This run uses the IHP SG13G2 PDK with a modified .lib file. The gates' delay, capacitance and power values were changed, so the results differ from those of the original IHP SG13G2. The other PDK files (.lef, .gds, wire RC) are unchanged.

$ cat src/rtl/tmds_pkg.sv
// tmds_pkg: shared TMDS symbol type, control tokens and helpers for encoder/decoder
package tmds_pkg;
  typedef logic [9:0] tmds_sym_t;
  localparam tmds_sym_t TMDS_CTRL_00 = 10'h354;
  localparam tmds_sym_t TMDS_CTRL_01 = 10'h0AB;
  localparam tmds_sym_t TMDS_CTRL_10 = 10'h154;
  localparam tmds_sym_t TMDS_CTRL_11 = 10'h2AB;
  function automatic logic [3:0] popcount8(input logic [7:0] v);
    logic [3:0] n;
    n = '0;
    for (int i = 0; i < 8; i++) n += {3'b000, v[i]};
    return n;
  endfunction
  function automatic tmds_sym_t ctrl_token(input logic [1:0] c);
    return c == 2'b00 ? TMDS_CTRL_00 : c == 2'b01 ? TMDS_CTRL_01 :
           c == 2'b10 ? TMDS_CTRL_10 : TMDS_CTRL_11;
  endfunction
endpackage

$ cat src/rtl/tmds_encoder.sv
// tmds_encoder: two-stage DVI 8b/10b TMDS channel encoder with running-disparity control
// Ports: clk pixel clock; rst_n sync active-low reset; de_i data enable;
//        data_i pixel byte (de_i=1); c_i control bits {c1,c0} (de_i=0); q_o 10-bit symbol, LSB first
module tmds_encoder
  import tmds_pkg::*;
#(
  parameter int CNT_W = 5
) (
  input  logic      clk,
  input  logic      rst_n,
  input  logic      de_i,
  input  logic [7:0] data_i,
  input  logic [1:0] c_i,
  output tmds_sym_t q_o
);
  logic [7:0] px;
  logic [3:0] n1d, n1_qm_d, n1_qm_q;
  logic use_xnor;
  logic [8:0] qm_d, qm_q;
  logic de_q;
  logic [1:0] c_q;
  tmds_sym_t q_d, q_q;
  logic signed [CNT_W-1:0] cnt_d, cnt_q, n1_s, bal;
  logic q8, keep, inv;
  // prefix parity of the input; the XNOR chain equals it with odd bits inverted
  for (genvar k = 0; k < 8; k++) begin : g_px
    assign px[k] = ^data_i[k:0];
  end
  assign n1d      = popcount8(data_i);
  assign use_xnor = n1d > 4'd4 || (n1d == 4'd4 && !data_i[0]);
  assign qm_d     = {~use_xnor, px ^ (use_xnor ? 8'hAA : 8'h00)};
  assign n1_qm_d  = popcount8(qm_d[7:0]);
  // bal = n1 - n0 = 2*n1 - 8
  assign n1_s = CNT_W'(n1_qm_q);
  assign bal  = (n1_s <<< 1) - CNT_W'(8);
  assign q8   = qm_q[8];
  assign keep = cnt_q == '0 || bal == '0;
  assign inv  = (cnt_q > 0 && bal > 0) || (cnt_q < 0 && bal < 0);
  always_comb begin
    q_d   = !de_q ? ctrl_token(c_q) :
            keep  ? {~q8, q8, q8 ? qm_q[7:0] : ~qm_q[7:0]} :
            inv   ? {1'b1, q8, ~qm_q[7:0]} : {1'b0, q8, qm_q[7:0]};
    cnt_d = !de_q ? '0 :
            keep  ? (q8 ? cnt_q + bal : cnt_q - bal) :
            inv   ? cnt_q + (q8 ? CNT_W'(2) : '0) - bal :
                    cnt_q - (q8 ? '0 : CNT_W'(2)) + bal;
  end
  always_ff @(posedge clk) begin
    if (!rst_n) begin
      qm_q    <= '0;
      n1_qm_q <= '0;
      de_q    <= 1'b0;
      c_q     <= 2'b00;
      q_q     <= TMDS_CTRL_00;
      cnt_q   <= '0;
    end else begin
      qm_q    <= qm_d;
      n1_qm_q <= n1_qm_d;
      de_q    <= de_i;
      c_q     <= c_i;
      q_q     <= q_d;
      cnt_q   <= cnt_d;
    end
  end
  assign q_o = q_q;
endmodule
$ cat config.mk
export PLATFORM = ihp-sg13g2
export DESIGN_NAME = tmds_encoder
export DESIGN_NICKNAME = d
export VERILOG_FILES = /design/src/rtl/tmds_pkg.sv /design/src/rtl/tmds_encoder.sv
export SDC_FILE = /design/constraint.sdc
export NUM_CORES = 1
export LEC_CHECK = 0
export BUFFER_PORTS_ARGS = -buffer_cell sg13g2_buf_2
export CAP_MARGIN = 20
export CORE_MARGIN = 20
export CORE_UTILIZATION = 54
export DETAILED_ROUTE_END_ITERATION = 12
export LIB_FILES = /design/modified/sg13g2_stdcell_typ_1p20V_25C.lib
export PLACE_DENSITY_LB_ADDON = 0.1
export RECOVER_POWER = 50
export SYNTH_ARGS = -nofsm -noshare
export SYNTH_HDL_FRONTEND = slang
export SYNTH_SLANG_ARGS = --single-unit
$ cat constraint.sdc
create_clock -name clk -period 2.5 [get_ports clk]
set_input_delay 0.5 -clock clk [delete_from_list [all_inputs] [get_ports clk]]
set_output_delay 0.5 -clock clk [all_outputs]
set_load 0.02 [all_outputs]
$ cat ihp-sg13g2_excerpts/config.mk
# From ihp-sg13g2/config.mk (excerpt)
# The design's config.mk overrides what is set with ?=.
export DONT_USE_CELLS += \
sg13g2_lgcp_1 \
sg13g2_sighold \
sg13g2_slgcp_1 \
sg13g2_dfrbp_2
export CORE_MARGIN ?= 17.5
export PLACE_DENSITY ?= 0.65
export MIN_ROUTING_LAYER    ?= Metal2
export MAX_ROUTING_LAYER    ?= Metal5
$ cat ihp-sg13g2_excerpts/tech.lef
# From ihp-sg13g2/lef/sg13g2_tech.lef (excerpt)
LAYER Metal2
  TYPE ROUTING ;
  DIRECTION VERTICAL ;
  PITCH 0.48 ;
  WIDTH 0.20 ;
END Metal2
LAYER Metal3
  TYPE ROUTING ;
  DIRECTION HORIZONTAL ;
  PITCH 0.42 ;
  WIDTH 0.20 ;
END Metal3
LAYER Metal4
  TYPE ROUTING ;
  DIRECTION VERTICAL ;
  PITCH 0.48 ;
  WIDTH 0.20 ;
END Metal4
LAYER Metal5
  TYPE ROUTING ;
  DIRECTION HORIZONTAL ;
  PITCH 0.42 ;
  WIDTH 0.20 ;
END Metal5
# From ihp-sg13g2/lef/sg13g2_stdcell.lef (excerpt)
SITE CoreSite
  CLASS CORE ;
  SIZE 0.48 BY 3.78 ;
END CoreSite
$ cat ihp-sg13g2_excerpts/setRC.tcl
# From ihp-sg13g2/setRC.tcl (excerpt)
# kohm/um and pF/um, for estimates until the routed wires are extracted.
set_layer_rc -layer Metal2 -resistance 2.53519E-03 -capacitance 1.69121E-04
set_layer_rc -layer Metal3 -resistance 1.54329E-03 -capacitance 1.82832E-04
set_layer_rc -layer Metal4 -resistance 6.31424E-04 -capacitance 1.66454E-04
set_layer_rc -layer Metal5 -resistance 6.84051E-04 -capacitance 8.57431E-05
set_wire_rc -signal -resistance 2.07259E-03 -capacitance 1.73072E-04
set_wire_rc -clock -resistance 2.48603E-03 -capacitance 1.44812E-04
$ cat ihp-sg13g2_excerpts/modified/cells.lib
/* modified .lib: these are not the original PDK's values */
/* Excerpt of the modified library that the flow read. Cells: for some kinds of gate, the type with
   the most instances after synthesis of run 1. Some cells of the worst setup path after layout of
   run 1 are included. Delay tables are given for some arcs of that path, cut to the rows and
   columns near its slews and loads. Of an arc's conditions, only those that set its delay on the
   path are kept. Further tables are examples, with their first few index points only. Other cells,
   attributes and tables are omitted. */
/* /design/modified/sg13g2_stdcell_typ_1p20V_25C.lib (modified) */
library (sg13g2_stdcell_typ_1p20V_25C) {
  delay_model : table_lookup;
  capacitive_load_unit (1,pf);
  leakage_power_unit : "1pW";
  time_unit : "1ns";
  voltage_unit : "1V";
  nom_voltage : 1.2;
  power_lut_template (POWER_7x7ds1) {
    variable_1 : input_transition_time;
    variable_2 : total_output_net_capacitance;
  }
  lu_table_template (TIMING_DELAY_7x7ds1) {
    variable_1 : input_net_transition;
    variable_2 : total_output_net_capacitance;
  }
  power_lut_template (passive_POWER_7x1ds1) {
    variable_1 : input_transition_time;
  }
  cell (sg13g2_a21oi_1) {
    area : 9.072;
    cell_leakage_power : 238.112;
    pin (Y) {
      direction : "output";
      function : "!((A1*A2)+B1)";
      timing () {
        related_pin : "A2";
        timing_sense : negative_unate;
        timing_type : combinational;
        cell_fall (TIMING_DELAY_7x7ds1) {
          index_1 ("0.0966, 0.174");
          index_2 ("0.001, 0.0234, 0.039");
          values ( \
            "0.102261, 0.247572, 0.338575", \
            "0.128953, 0.293171, 0.387837" \
          );
        }
      }
    }
    pin (A1) {
      direction : "input";
      capacitance : 0.00271253;
    }
    pin (A2) {
      direction : "input";
      capacitance : 0.00274454;
    }
    pin (B1) {
      direction : "input";
      capacitance : 0.00259046;
    }
  }
  cell (sg13g2_a221oi_1) {
    area : 14.5152;
    pin (Y) {
      direction : "output";
      function : "!((A1*A2)+(B1*B2)+C1)";
      timing () {
        related_pin : "A2";
        timing_sense : negative_unate;
        timing_type : combinational;
        when : "(A1 * !B1 * !B2 * !C1)";
        cell_fall (TIMING_DELAY_7x7ds1) {
          index_1 ("0.0966, 0.174");
          index_2 ("0.001, 0.0234");
          values ( \
            "0.124635, 0.271652", \
            "0.158024, 0.318766" \
          );
        }
      }
    }
    pin (A1) {
      direction : "input";
      capacitance : 0.0026699;
    }
    pin (A2) {
      direction : "input";
      capacitance : 0.00270222;
    }
    pin (B1) {
      direction : "input";
      capacitance : 0.00263208;
    }
    pin (B2) {
      direction : "input";
      capacitance : 0.00271853;
    }
    pin (C1) {
      direction : "input";
      capacitance : 0.00257031;
    }
  }
  cell (sg13g2_and2_1) {
    area : 9.072;
    cell_leakage_power : 217.424;
    pin (X) {
      direction : "output";
      function : "(A*B)";
      timing () {
        related_pin : "A";
        timing_sense : positive_unate;
        timing_type : combinational;
        cell_rise (TIMING_DELAY_7x7ds1) {
          index_1 ("0.0186, 0.0966");
          index_2 ("0.001, 0.0234, 0.039");
          values ( \
            "0.078894, 0.160748, 0.212754", \
            "0.1172, 0.200212, 0.252128" \
          );
        }
      }
    }
    pin (A) {
      direction : "input";
      capacitance : 0.00294937;
    }
    pin (B) {
      direction : "input";
      capacitance : 0.0029419;
    }
  }
  cell (sg13g2_buf_1) {
    area : 7.2576;
    cell_leakage_power : 135.69;
    pin (X) {
      direction : "output";
      function : "A";
      timing () {
        related_pin : "A";
        timing_sense : positive_unate;
        timing_type : combinational;
        cell_rise (TIMING_DELAY_7x7ds1) {
          index_1 ("0.0186, 0.0966, 0.174");
          index_2 ("0.001, 0.0234, 0.039, 0.0648");
          values ( \
            "0.0596411, 0.138378, 0.190669, 0.276983", \
            "0.0995692, 0.179074, 0.23145, 0.317628", \
            "0.124546, 0.204935, 0.257212, 0.343535" \
          );
        }
      }
    }
    pin (A) {
      direction : "input";
      capacitance : 0.00215022;
    }
  }
  cell (sg13g2_dfrbpq_1) {
    area : 48.9888;
    cell_leakage_power : 1138.45;
    pin (Q) {
      direction : "output";
      function : "IQ";
      timing () {
        related_pin : "CLK";
        timing_sense : non_unate;
        timing_type : rising_edge;
        cell_rise (TIMING_DELAY_7x7ds1) {
          index_1 ("0.0186, 0.0966");
          index_2 ("0.001, 0.0234");
          values ( \
            "0.164128, 0.232634", \
            "0.203577, 0.272687" \
          );
        }
      }
    }
    pin (CLK) {
      direction : "input";
      capacitance : 0.00293586;
      internal_power () {
        rise_power (passive_POWER_7x1ds1) {
          index_1 ("0.0186, 0.0966, 0.174");
          values ( \
            "0.0111573, 0.0107671, 0.0107938" \
          );
        }
      }
    }
    pin (D) {
      direction : "input";
      capacitance : 0.0015048;
    }
    pin (RESET_B) {
      direction : "input";
      capacitance : 0.00539186;
    }
    ff (IQ,IQN) {
      clear : "RESET_B'";
      clocked_on : "CLK";
      next_state : "D";
    }
  }
  cell (sg13g2_inv_1) {
    area : 5.4432;
    cell_leakage_power : 85.6844;
    pin (Y) {
      direction : "output";
      function : "!(A)";
      timing () {
        related_pin : "A";
        timing_sense : negative_unate;
        timing_type : combinational;
        cell_rise (TIMING_DELAY_7x7ds1) {
          index_1 ("0.0186, 0.0966");
          index_2 ("0.001, 0.0234");
          values ( \
            "0.0292019, 0.120554", \
            "0.0565634, 0.180878" \
          );
        }
      }
    }
    pin (A) {
      direction : "input";
      capacitance : 0.00246601;
    }
  }
  cell (sg13g2_mux2_1) {
    area : 18.144;
    cell_leakage_power : 581.36;
    pin (X) {
      direction : "output";
      function : "(!S*A0)+(S*A1)";
      timing () {
        related_pin : "S";
        timing_sense : negative_unate;
        timing_type : combinational;
        when : "(A0 * !A1)";
        cell_rise (TIMING_DELAY_7x7ds1) {
          index_1 ("0.0186, 0.0966, 0.174");
          index_2 ("0.001, 0.0234");
          values ( \
            "0.166409, 0.266118", \
            "0.214363, 0.314221", \
            "0.244185, 0.344006" \
          );
        }
      }
    }
    pin (A0) {
      direction : "input";
      capacitance : 0.00336447;
    }
    pin (A1) {
      direction : "input";
      capacitance : 0.00349038;
    }
    pin (S) {
      direction : "input";
      capacitance : 0.00611088;
    }
  }
  cell (sg13g2_nand2_1) {
    area : 7.2576;
    cell_leakage_power : 165.741;
    pin (Y) {
      direction : "output";
      function : "!(A*B)";
      timing () {
        related_pin : "B";
        timing_sense : negative_unate;
        timing_type : combinational;
        cell_rise (TIMING_DELAY_7x7ds1) {
          index_1 ("0.0186, 0.0966");
          index_2 ("0.001, 0.0234");
          values ( \
            "0.0275383, 0.0938465", \
            "0.0543261, 0.138812" \
          );
        }
      }
      internal_power () {
        related_pin : "B";
        rise_power (POWER_7x7ds1) {
          index_1 ("0.0186, 0.0966");
          index_2 ("0.001, 0.0234");
          values ( \
            "0.00289641, 0.00311548", \
            "0.00266989, 0.00291335" \
          );
        }
      }
    }
    pin (A) {
      direction : "input";
      capacitance : 0.00288593;
    }
    pin (B) {
      direction : "input";
      capacitance : 0.00297812;
    }
  }
  cell (sg13g2_nor2_1) {
    area : 7.2576;
    cell_leakage_power : 213.113;
    pin (Y) {
      direction : "output";
      function : "!(A+B)";
      timing () {
        related_pin : "A";
        timing_sense : negative_unate;
        timing_type : combinational;
        cell_rise (TIMING_DELAY_7x7ds1) {
          index_1 ("0.0186, 0.0966");
          index_2 ("0.001, 0.0234, 0.039");
          values ( \
            "0.0427869, 0.176375, 0.26795", \
            "0.0669228, 0.208121, 0.300003" \
          );
        }
      }
    }
    pin (A) {
      direction : "input";
      capacitance : 0.00340556;
    }
    pin (B) {
      direction : "input";
      capacitance : 0.00326935;
    }
  }
  cell (sg13g2_o21ai_1) {
    area : 9.072;
    cell_leakage_power : 159.566;
    pin (Y) {
      direction : "output";
      function : "!((A1+A2)*B1)";
      timing () {
        related_pin : "A1";
        timing_sense : negative_unate;
        timing_type : combinational;
        cell_rise (TIMING_DELAY_7x7ds1) {
          index_1 ("0.0186, 0.0966, 0.174");
          index_2 ("0.001, 0.0234, 0.039");
          values ( \
            "0.0855571, 0.286243, 0.42366", \
            "0.122046, 0.327721, 0.4655", \
            "0.145772, 0.363219, 0.501503" \
          );
        }
      }
    }
    pin (A1) {
      direction : "input";
      capacitance : 0.00354013;
    }
    pin (A2) {
      direction : "input";
      capacitance : 0.00350763;
    }
    pin (B1) {
      direction : "input";
      capacitance : 0.00337011;
    }
  }
  cell (sg13g2_or2_1) {
    area : 9.072;
    cell_leakage_power : 307.919;
    pin (X) {
      direction : "output";
      function : "(A+B)";
    }
    pin (A) {
      direction : "input";
      capacitance : 0.00241938;
    }
    pin (B) {
      direction : "input";
      capacitance : 0.00225118;
    }
  }
  cell (sg13g2_or4_1) {
    area : 14.5152;
    pin (X) {
      direction : "output";
      function : "(A+B+C+D)";
      timing () {
        related_pin : "C";
        timing_sense : positive_unate;
        timing_type : combinational;
        cell_fall (TIMING_DELAY_7x7ds1) {
          index_1 ("0.0186, 0.0966, 0.174");
          index_2 ("0.001, 0.0234, 0.039");
          values ( \
            "0.146289, 0.222532, 0.259311", \
            "0.168841, 0.245646, 0.282276", \
            "0.187643, 0.265199, 0.301874" \
          );
        }
      }
    }
    pin (A) {
      direction : "input";
      capacitance : 0.00253609;
    }
    pin (B) {
      direction : "input";
      capacitance : 0.00244721;
    }
    pin (C) {
      direction : "input";
      capacitance : 0.0024151;
    }
    pin (D) {
      direction : "input";
      capacitance : 0.00233464;
    }
  }
  cell (sg13g2_tiehi) {
    area : 7.2576;
    cell_leakage_power : 92.9058;
    pin (L_HI) {
      direction : "output";
      function : "1";
    }
  }
  cell (sg13g2_xnor2_1) {
    area : 14.5152;
    cell_leakage_power : 451.859;
    pin (Y) {
      direction : "output";
      function : "!(A^B)";
      timing () {
        related_pin : "A";
        timing_sense : non_unate;
        timing_type : combinational;
        cell_rise (TIMING_DELAY_7x7ds1) {
          index_1 ("0.0966, 0.174");
          index_2 ("0.001, 0.0234");
          values ( \
            "0.0745634, 0.198911", \
            "0.090133, 0.224194" \
          );
        }
      }
      internal_power () {
        related_pin : "B";
        rise_power (POWER_7x7ds1) {
          index_1 ("0.0186, 0.0966");
          index_2 ("0.001, 0.0234");
          values ( \
            "0.0081933, 0.00815925", \
            "0.00784599, 0.00800837" \
          );
        }
      }
    }
    pin (A) {
      direction : "input";
      capacitance : 0.00618397;
    }
    pin (B) {
      direction : "input";
      capacitance : 0.00559714;
    }
  }
}
Results with the modified .lib:
### Cells and area after synthesis of run 1, for the excerpt's cell types

Cells by type:

| library cell | count | area of all instances (um^2) |
|---|---|---|
| xnor2_1 | 31 | 450.0 |
| dfrbpq_1 | 30 | 1,469.7 |
| nand2_1 | 26 | 188.7 |
| nor2_1 | 23 | 166.9 |
| a21oi_1 | 19 | 172.4 |
| o21ai_1 | 17 | 154.2 |
| buf_1 | 13 | 94.3 |
| and2_1 | 6 | 54.4 |
| inv_1 | 6 | 32.7 |
| or2_1 | 5 | 45.4 |
| mux2_1 | 4 | 72.6 |
| a221oi_1 | 3 | 43.5 |
| or4_1 | 1 | 14.5 |
| tiehi | 1 | 7.3 |
| types not in the excerpt (15) | 74 | 843.5 |
| total | 259 | 3,810.1 |

### Worst setup path after layout of run 1, arc by arc

Extracted parasitics: loads include the wires, and delays are computed at the effective capacitance, not at the whole load.

| start of the path | value |
|---|---|
| kind | in2reg |
| arrival at the input port | 0.5000 ns |

Arcs:

| library cell | arc | edge in and out | input wire delay (ns) | slew at the input (ns) | fanout | load (pF) | cell delay (ns) | output arrival (ns) |
|---|---|---|---|---|---|---|---|---|
| buf_1 | A to X | rise to rise | 0.0000 | 0.0001 | 6 | 0.0278 | 0.1434 | 0.6434 |
| xnor2_1 | A to Y | rise to rise | 0.0003 | 0.1429 | 2 | 0.0097 | 0.1344 | 0.7781 |
| xnor2_1 | A to Y | rise to rise | 0.0001 | 0.1043 | 2 | 0.0138 | 0.1477 | 0.9258 |
| mux2_2 | S to X | rise to fall | 0.0001 | 0.1306 | 2 | 0.0077 | 0.3084 | 1.2344 |
| a221oi_1 | B2 to Y | fall to rise | 0.0001 | 0.0624 | 1 | 0.0037 | 0.2082 | 1.4427 |
| a221oi_1 | A2 to Y | rise to fall | 0.0000 | 0.1635 | 2 | 0.0061 | 0.1899 | 1.6326 |
| buf_1 | A to X | fall to fall | 0.0000 | 0.1365 | 3 | 0.0195 | 0.1716 | 1.8042 |
| mux2_1 | S to X | fall to rise | 0.0002 | 0.0842 | 4 | 0.0173 | 0.2794 | 2.0837 |
| a21oi_1 | A2 to Y | rise to fall | 0.0002 | 0.1217 | 2 | 0.0079 | 0.1573 | 2.2412 |
| or4_1 | C to X | fall to fall | 0.0000 | 0.1060 | 1 | 0.0045 | 0.1833 | 2.4245 |
| nand2_1 | B to Y | fall to rise | 0.0000 | 0.0407 | 1 | 0.0020 | 0.0382 | 2.4628 |

| at the end point | value |
|---|---|
| data arrival time | 2.4628 ns |
| required time | 2.6459 ns |
| setup slack | 0.1831 ns |

Results with the modified .lib:
==> results of run 1 <==
-- worst max path at each step --
stage | from | end | slack [ps] | cells past startpoint
floorplan | data_i[0] | n1_qm_q[2] | -5 | 11
global placement | data_i[1] | n1_qm_q[1] | 30 | 11
detailed placement | data_i[6] | n1_qm_q[1] | -20 | 11
CTS | data_i[6] | n1_qm_q[1] | 250 | 11
global route | data_i[6] | n1_qm_q[2] | 80 | 11
finish | data_i[1] | n1_qm_q[1] | 180 | 11
-- kinds of logic after synthesis --
logic type | count (synthesis)
muxes | 5
xor gates and xnor gates | 44
other | 1
buffers and inverters | 21
and+or+nand+nor | 104
DFF | 30
AOI/OAI and AO/OA | 54
-- power by group through the flow --
| stage | Combinational, mW | Clock [mW] | Sequential, mW |
|---|---|---|---|
| after global placement | 0.679 | 0 | 0.773 |
| after floorplan | 0.560 | 0 | 0.769 |
| after CTS | 0.691 | 0.411 | 0.767 |
| after global routing | 0.762 | 0.427 | 0.771 |
| final | 0.688 | 0.401 | 0.767 |
| after detailed placement | 0.688 | 0 | 0.775 |
-- synthesized netlist by cell type --
master / count / area share, %
and2_1: 6 / 1.4
nand2_1: 26 / 5.0
a22oi_1: 5 / 1.4
nor2_1: 23 / 4.4
a21o_1: 9 / 3.0
a21oi_2: 1 / 0.38
nand2b_1: 10 / 2.4
nor4_1: 5 / 1.4
nand4_1: 7 / 2.0
buf_2: 1 / 0.24
mux2_1: 4 / 1.9
buf_8: 1 / 0.62
nor3_1: 6 / 1.4
xor2_1: 13 / 5.0
buf_1: 13 / 2.5
mux2_2: 1 / 0.52
a21oi_1: 19 / 4.5
o21ai_1: 17 / 4.0
or4_1: 1 / 0.38
xnor2_1: 31 / 12
a221oi_1: 3 / 1.1
and3_1: 1 / 0.33
or2_1: 5 / 1.2
nand3_1: 10 / 2.4
or3_1: 1 / 0.33
nor2b_1: 3 / 0.71
inv_1: 6 / 0.86
dfrbpq_1: 30 / 39
tiehi: 1 / 0.19
-- metrics by stage --
step	hold WS, ps	std cells	worst slack [ps]	setup TNS, ps
3_5_place_dp	377	321	-22.1	-22.1
3_3_place_gp	376	321	29.4	0
4_1_cts	394	332	248	0
5_1_grt	382	332	75.0	0
2_1_floorplan	328	288	-4.76	-4.76
6_report	392	332	183	0
-- layer usage --
| metal | track usage [%] | routed length, µm | share of wire (%) | vias up |
|---|---|---|---|---|
| Metal4 | 0 | 183 | 3.1 | 0 |
| Metal3 | 7.43 | 2410 | 41 | 48 |
| Metal5 | 0 | 0 | 0 | - |
| Metal1 | - | - | - | 1019 |
| Metal2 | 15.2 | 3250 | 56 | 788 |
-- flip-flops by register name (all words and copies together) (netlist names) --
register / count
n1_qm_q: 4
cnt_q: 4
qm_q: 9
c_q: 2
q_o: 10
de_q: 1
-- critical path, stage by stage --
cell	delay (ps)
buf_1	140
xnor2_1	130
xnor2_1	150
mux2_2	310
a221oi_1	210
a221oi_1	190
buf_1	170
mux2_1	280
a21oi_1	160
or4_1	180
nand2_1	40
-- layout make-up --
class                           count  share of cell area, %
Multi-Input combinational cell    207                   49.2
Sequential cell                    30                   33.3
Timing Repair Buffer               48                   8.29
Tie cell                           30                   4.93
Clock buffer                       11                   3.61
Inverter                            6                  0.739
==> summary.md, run 1 <==
| Metric | Value |
|---|---|
| DRC | 0 |
| First-pass DRT Iterations | 4 |
| Area after DPL | 0.00428 mm² |
| #FFs+latches synth | 30 |
| Slew @ Worst Pin | 302 ps |
| P_leak | 267 nW |
| Area of the multi-input gates | 0.00217 mm² |
| Final setup fails | 0 |
| RSZ-0062 raised after global routing | false |
| CTS root buffer | buf_4 |
| Fin. Hold Viols | 0 |
| Power Total | 1.86 mW |
| Max_cap viols | 0 |
| Tmin final | 2320 ps |
| Fill count | 360 |
| Clock Power Share | 21.6% |
| Vias per inst | 5.59 |
| H-tree levels | 3 |
| Worst Min Path Start | qm_q[3] |
| Crit-path max FO | 6 |
| Nets | 345 |
| Die Span Y | 124 µm |
| ANT nets after route | 0 |
| R2R Path Start | cnt_q[2] |
| Row cnt | 21 |
| Cells after Synth | 259 |
| CTS Buffer Depth | 2 |
| Tap cells | 0 |
| Initial Util | 57.5% |
| Worst Path Required | 2650 ps |
| Iteration-0 DRC Markers | 172 |
| Hold Path End | q_o[3] |
| Max IR drop VDD | 2.83 mV |
| Synth unique cells | 29 |
| # IOs | 23 |
| Worst R2R End | cnt_q[4] |
| Simple-gate share of the synthesized area | 23.3% |
| Clock latency on the worst-skew pair | 260 ps |
| Final WL | 5840 µm |
| Switch share | 25.6% |
| Fmax | 432 MHz |
| CTS tree | done |
| Reg2Reg Depth | 9 |
| Max-fanout violation count | 0 |
| Multiplexer share of the synthesized area | 2.43% |
| Post-cts sizing count | 0 |
| Startpoint Class | input pin |
| Flop2flop setup slack | 690 ps |
| Post-Syn Area | 0.00381 mm² |
| Diodes inserted | 0 |
| Max Slew Vio Count | 0 |
| Slew Limit Headroom | 88.0% |
| Synthesized area per cell | 14.7 µm² |
| RD Place Congestion | 0.486 |
| Via Count | 1855 |
| CTS Hold Bufs | 0 |
| Setup Skew | 2.24 ps |
| Crit. End Element | flop |
| Post-CTS Setup Bufs | 0 |
| Crit path DAT | 2460 ps |
| Number of global-route vias before repair | 1731 |
| Comb pwr share | 37.1% |
| Design area | 0.00442 mm² |
| Compound-Gate Fraction of Synth Area | 14.5% |
| Number of CTS-inserted buffers | 9 |
| Net Sw Power | 0.474 mW |
| YS warnings | 1 |
| Worst min-delay path class | flop to flop |
| Area Overhead vs Synth | 16.0% |
| First-pass GRT wire length | 9690 µm |
| Die area | 0.0154 mm² |
| Initial antenna violation count | 0 |
| PortBufs | 22 |
| Status | complete, no violations |
| CTS sink count | 30 |
| Core area | 0.00663 mm² |
| Register share of total power | 41.3% |
| DIE WIDTH | 124 µm |
| Clock-pin slew on the worst setup and hold paths | 40 ps |
| XOR/XNOR share of the synthesized area | 16.8% |
| Main combinational cell family by area after synthesis | simple AND/OR/NAND/NOR gates |
| Most frequent cells in the layout | 38 x buf_1, 31 x xnor2_1, 30 x dfrbpq_1, 30 x tiehi, 26 x nand2_1 |
| Overflow after GRT | 0 |
| Final period utilization | 92.7% |
| PD cells | 420 mW/mm² |
| Ratio of cells with drive above 1 in the final layout | 6.93% |
| Register Area | 0.00147 mm² |
| Wirelength per Cell | 17.6 µm |
| Seq/Total Area, Yosys | 38.6% |
| Crit Path Category | input pin to flop |
| WHS Path Cells | 2 |
| Commonest non-fill, non-tap cell in the layout | buf_1 |
| Post-DP HPWL | 4760 µm |
| Internal power | 1.38 mW |
| All-Layer GR Usage | 5.41% |
| Final Util | 66.7% |
| Largest net degree at the start of global routing | 9 |
Note: power is estimated with default switching activity, not from simulation.
==> inputs of run 2 (changes only) <==
Settings changed: ABC_AREA from default to 1, CORE_UTILIZATION 54 to 55, CTS_BUF_LIST from default to sg13g2_buf_8, SKIP_CTS_REPAIR_TIMING from default to 1.
Results with the modified .lib:
==> run 2 against run 1 <==
The run now ends with negative setup slack unresolved. Total power up 41%. Worst setup slack worse by 290 ps. Combinational power up 76%. Non-clock buffer count up 22. Via count down 4.2%. Die area down 5.2%. Critical path depth up 12. Hold slack worse by 32 ps. Sequential share of layout area down 1.8 points. Largest power group is now combinational logic. Wire length down 2.0%.
==> summary.md, run 2 <==
| Metric | Value |
|---|---|
| Status | finished, violations left |
| Failing checks | negative setup slack |
| Yosys top cell by area | dfrbpq_1 |
| Setup Skew | 1.97 ps (-0.270 ps) |
| Core area | 0.00606 mm² (-8.6%) |
| Clock Power Share | 23.5% (+1.9 points) |
| Largest net degree at the start of global routing | 9 (unchanged) |
| CTS root buffer | buf_8 |
| Fin. Hold Viols | 0 (unchanged) |
| Seq/Total Area, Yosys | 41.0% (+2.4 points) |
| Max reg flops | 10 (unchanged) |
| Synth unique cells | 26 (-10%) |
| Multiplexer share of the synthesized area | 0% (-2.4 points) |
| Slew Limit Headroom | 87.8% (-0.18 points) |
| CTS sink count | 30 (unchanged) |
| Slew @ Worst Pin | 306 ps (+4.43 ps) |
| Startpoint Class | input pin |
| Synthesized area per cell | 13.6 µm² (-7.7%) |
| Nets | 385 (+12%) |
| All-Layer GR Usage | 5.96% (+0.56 points) |
| Crit. End Element | flop |
| YS warnings | 1 (unchanged) |
| Primary FF master, synth | dfrbpq_1 |
| Crit path DAT | 2660 ps (+200 ps) |
| Crit-path max FO | 4 (-2) |
| Number of CTS-inserted buffers | 9 (unchanged) |
| Register share of total power | 30.5% (-11 points) |
| Final WL | 5720 µm (-2.0%) |
| PortBufs | 22 (unchanged) |
| Buffer and inverter count on the worst path | 4 (+2) |
| Crit path max-delay family | simple AND/OR/NAND/NOR gates |
| Worst setup margin | -107 ps (-290 ps) |
| Ranking of synthesized cells by area | dfrbpq_1 41%, xnor2_1 15%, nand2_1 8.1% |
| Ratio of cells with drive above 1 in the final layout | 14.5% (+7.6 points) |
| Setup_tns | -300 ps (-300 ps) |
| Final period utilization | 104% (+12 points) |
| ANT nets after route | 0 (unchanged) |
| # IOs | 23 (unchanged) |
| CTS tree | done |
| R2R Path Start | n1_qm_q[0] |
| Commonest non-fill, non-tap cell in the layout | buf_1 |
| Number of global-route vias before repair | 1786 (+3.2%) |
| Compound-Gate Fraction of Synth Area | 8.75% (-5.8 points) |
| Area after DPL | 0.00429 mm² (+0.13%) |
| XOR/XNOR share of the synthesized area | 17.8% (+1.1 points) |
| Worst R2R End | q_o[3] |
| Critical path's slowest cell | xnor2_1 |
| Row cnt | 20 (-4.8%) |
| CTS Buffer Depth | 2 (unchanged) |
| Comb pwr share | 46.0% (+8.9 points) |
| PD cells | 561 mW/mm² (+34%) |
| Fmax | 384 MHz (-11%) |
| Worst min-delay path class | flop to flop |
| P_leak | 202 nW (-24%) |
| Reg2Reg Depth | 9 (unchanged) |
| DRC | 0 (unchanged) |
| Initial antenna violation count | 0 (unchanged) |
| Most frequent cells in the layout | 45 x buf_1, 39 x inv_1, 38 x nand2_1 |
| Crit-path cells | buf_16, xnor2_1, xnor2_1, xnor2_1, xnor2_1, xnor2_1, nand2_2, nand2_2, nand2b_2, inv_2, nor2_2, nor2b_2, nand2_2, nand2_1, nand3_1, buf_1, nand3_1, nand3_1, a21oi_2, xnor2_1, nand2_2, buf_1, nor4_2 |
| #FFs+latches synth | 30 (unchanged) |
| Slowest cell delay on critical path | 150 ps (-160 ps) |
| Max-fanout violation count | 0 (unchanged) |
| Max IR drop VDD | 3.72 mV (+31%) |
| Simple-gate share of the synthesized area | 25.5% (+2.1 points) |
| Worst Path Required | 2560 ps (-90 ps) |
| Max Slew Vio Count | 0 (unchanged) |
| Tmin final | 2610 ps (+290 ps) |
| Final setup fails | 4 (+4) |
| Hold Path End | q_o[6] |
| Clock latency on the worst-skew pair | 200 ps (-60 ps) |
| Die area | 0.0146 mm² (-5.2%) |
| Flop2flop setup slack | 740 ps (+50 ps) |
| First-pass DRT Iterations | 4 (unchanged) |
| Net Sw Power | 0.709 mW (+49%) |
| Worst Min Path Start | qm_q[6] |
| RSZ-0062 raised after global routing | true |
| Cell count after placement | 355 (+11%) |
| Area Overhead vs Synth | 30.4% |
| Overflow after GRT | 0 (unchanged) |
| Tap cells | 0 (unchanged) |
| Worst slack, placed | -289 ps (-267 ps) |
| Cells after Synth | 264 (+1.9%) |
| Post-DP HPWL | 4640 µm (-2.5%) |
| Internal power | 1.91 mW (+38%) |
| H-tree levels | 3 (unchanged) |
| Main combinational cell family by area after synthesis | simple AND/OR/NAND/NOR gates |
| Synth top cells by count | 40 x nand2_1, 38 x inv_1, 36 x xnor2_1 |
| DIE WIDTH | 121 µm (-2.6%) |
| Iteration-0 DRC Markers | 48 (-72%) |
| Diodes inserted | 0 (unchanged) |
| Clock-pin slew on the worst setup and hold paths | 30 ps (about the same) |
| WHS Path Cells | 2 (unchanged) |
| Die Span Y | 121 µm (-2.6%) |
| Post-route insts no fill | 372 (+12%) |
| Switch share | 27.0% (+1.5 points) |
| Count leader, synth | nand2_1 |
| Most used cell, CP | xnor2_1 |
| Initial Util | 59.2% (+1.7 points) |
| Post-Syn Area | 0.00359 mm² (-5.9%) |
| Crit Path Category | input pin to flop |
| Power Total | 2.62 mW (+41%) |
| Wirelength per Cell | 15.4 µm (-12%) |
| Max_cap viols | 0 (unchanged) |
| First-pass GRT wire length | 9770 µm (+0.82%) |
| Via Count | 1777 (-4.2%) |
| Vias per inst | 4.78 (-15%) |
| Yosys top cell area share | 41.0% (+2.4 points) |
| Design area | 0.00467 mm² (+5.7%) |
| RD Place Congestion | 0.470 (-3.2%) |
run 2: through the flow:
| stage | hold WS [ps] | utilization [%] |
|---|---|---|
| 3_5_place_dp | 348 | 70.7 |
| 5_1_grt | 370 | 77.1 |
| 4_1_cts | 357 | 74.4 |
| 2_1_floorplan | 334 | - |
| 6_report | 360 | 77.1 |
| 3_3_place_gp | 347 | 70.7 |
run 2: tightest hold or removal path, cell delays in order (launching register included):
cell      delay (ps)
dfrbpq_1         190
xnor2_1           70
o21ai_1           60
run 2: logic make-up after synthesis:
kind of cell	Yosys count
xor+xnor	44
other cells	1
buf+inv	43
flops	30
compound gates	34
simple gates	112
run 2: power by group through the flow:
stage / combinational [mW] / clock, mW / sequential, mW
3_5_place_dp: 1.08 / 0 / 0.805
2_1_floorplan: 0.765 / 0 / 0.806
5_1_grt: 1.32 / 0.646 / 0.805
3_3_place_gp: 1.05 / 0 / 0.804
6_report: 1.21 / 0.616 / 0.799
4_1_cts: 1.08 / 0.624 / 0.800
run 2: per-layer routing:
metal / part of all wire [%] / up-vias / global-route usage (%) / wire length (µm)
Metal1: - / 1031 / - / -
Metal2: 56 / 724 / 15.6 / 3220
Metal3: 43 / 22 / 9.11 / 2440
Metal4: 1.2 / 0 / 0 / 66
Metal5: 0 / - / 0 / 0
run 2: final cells by class:
type | instances | area (µm²)
tie | 30 | 218
multi-input combinational | 190 | 1910
sequential | 30 | 1470
clock inverter | 2 | 10.9
fill | 274 | 1390
clock buffer | 9 | 212
inverter | 41 | 230
timing repair buffer | 70 | 619
run 2: worst max path at each step:
stage          slack, ps  depth (start not counted)    endpoint      start
3_5_place_dp        -290                         21  n1_qm_q[2]  data_i[0]
6_report            -110                         23  n1_qm_q[3]  data_i[1]
3_3_place_gp        -210                         21  n1_qm_q[2]  data_i[0]
5_1_grt             -340                         22  n1_qm_q[3]  data_i[1]
4_1_cts              -90                         21  n1_qm_q[2]  data_i[0]
2_1_floorplan        -40                         21  n1_qm_q[2]  data_i[0]
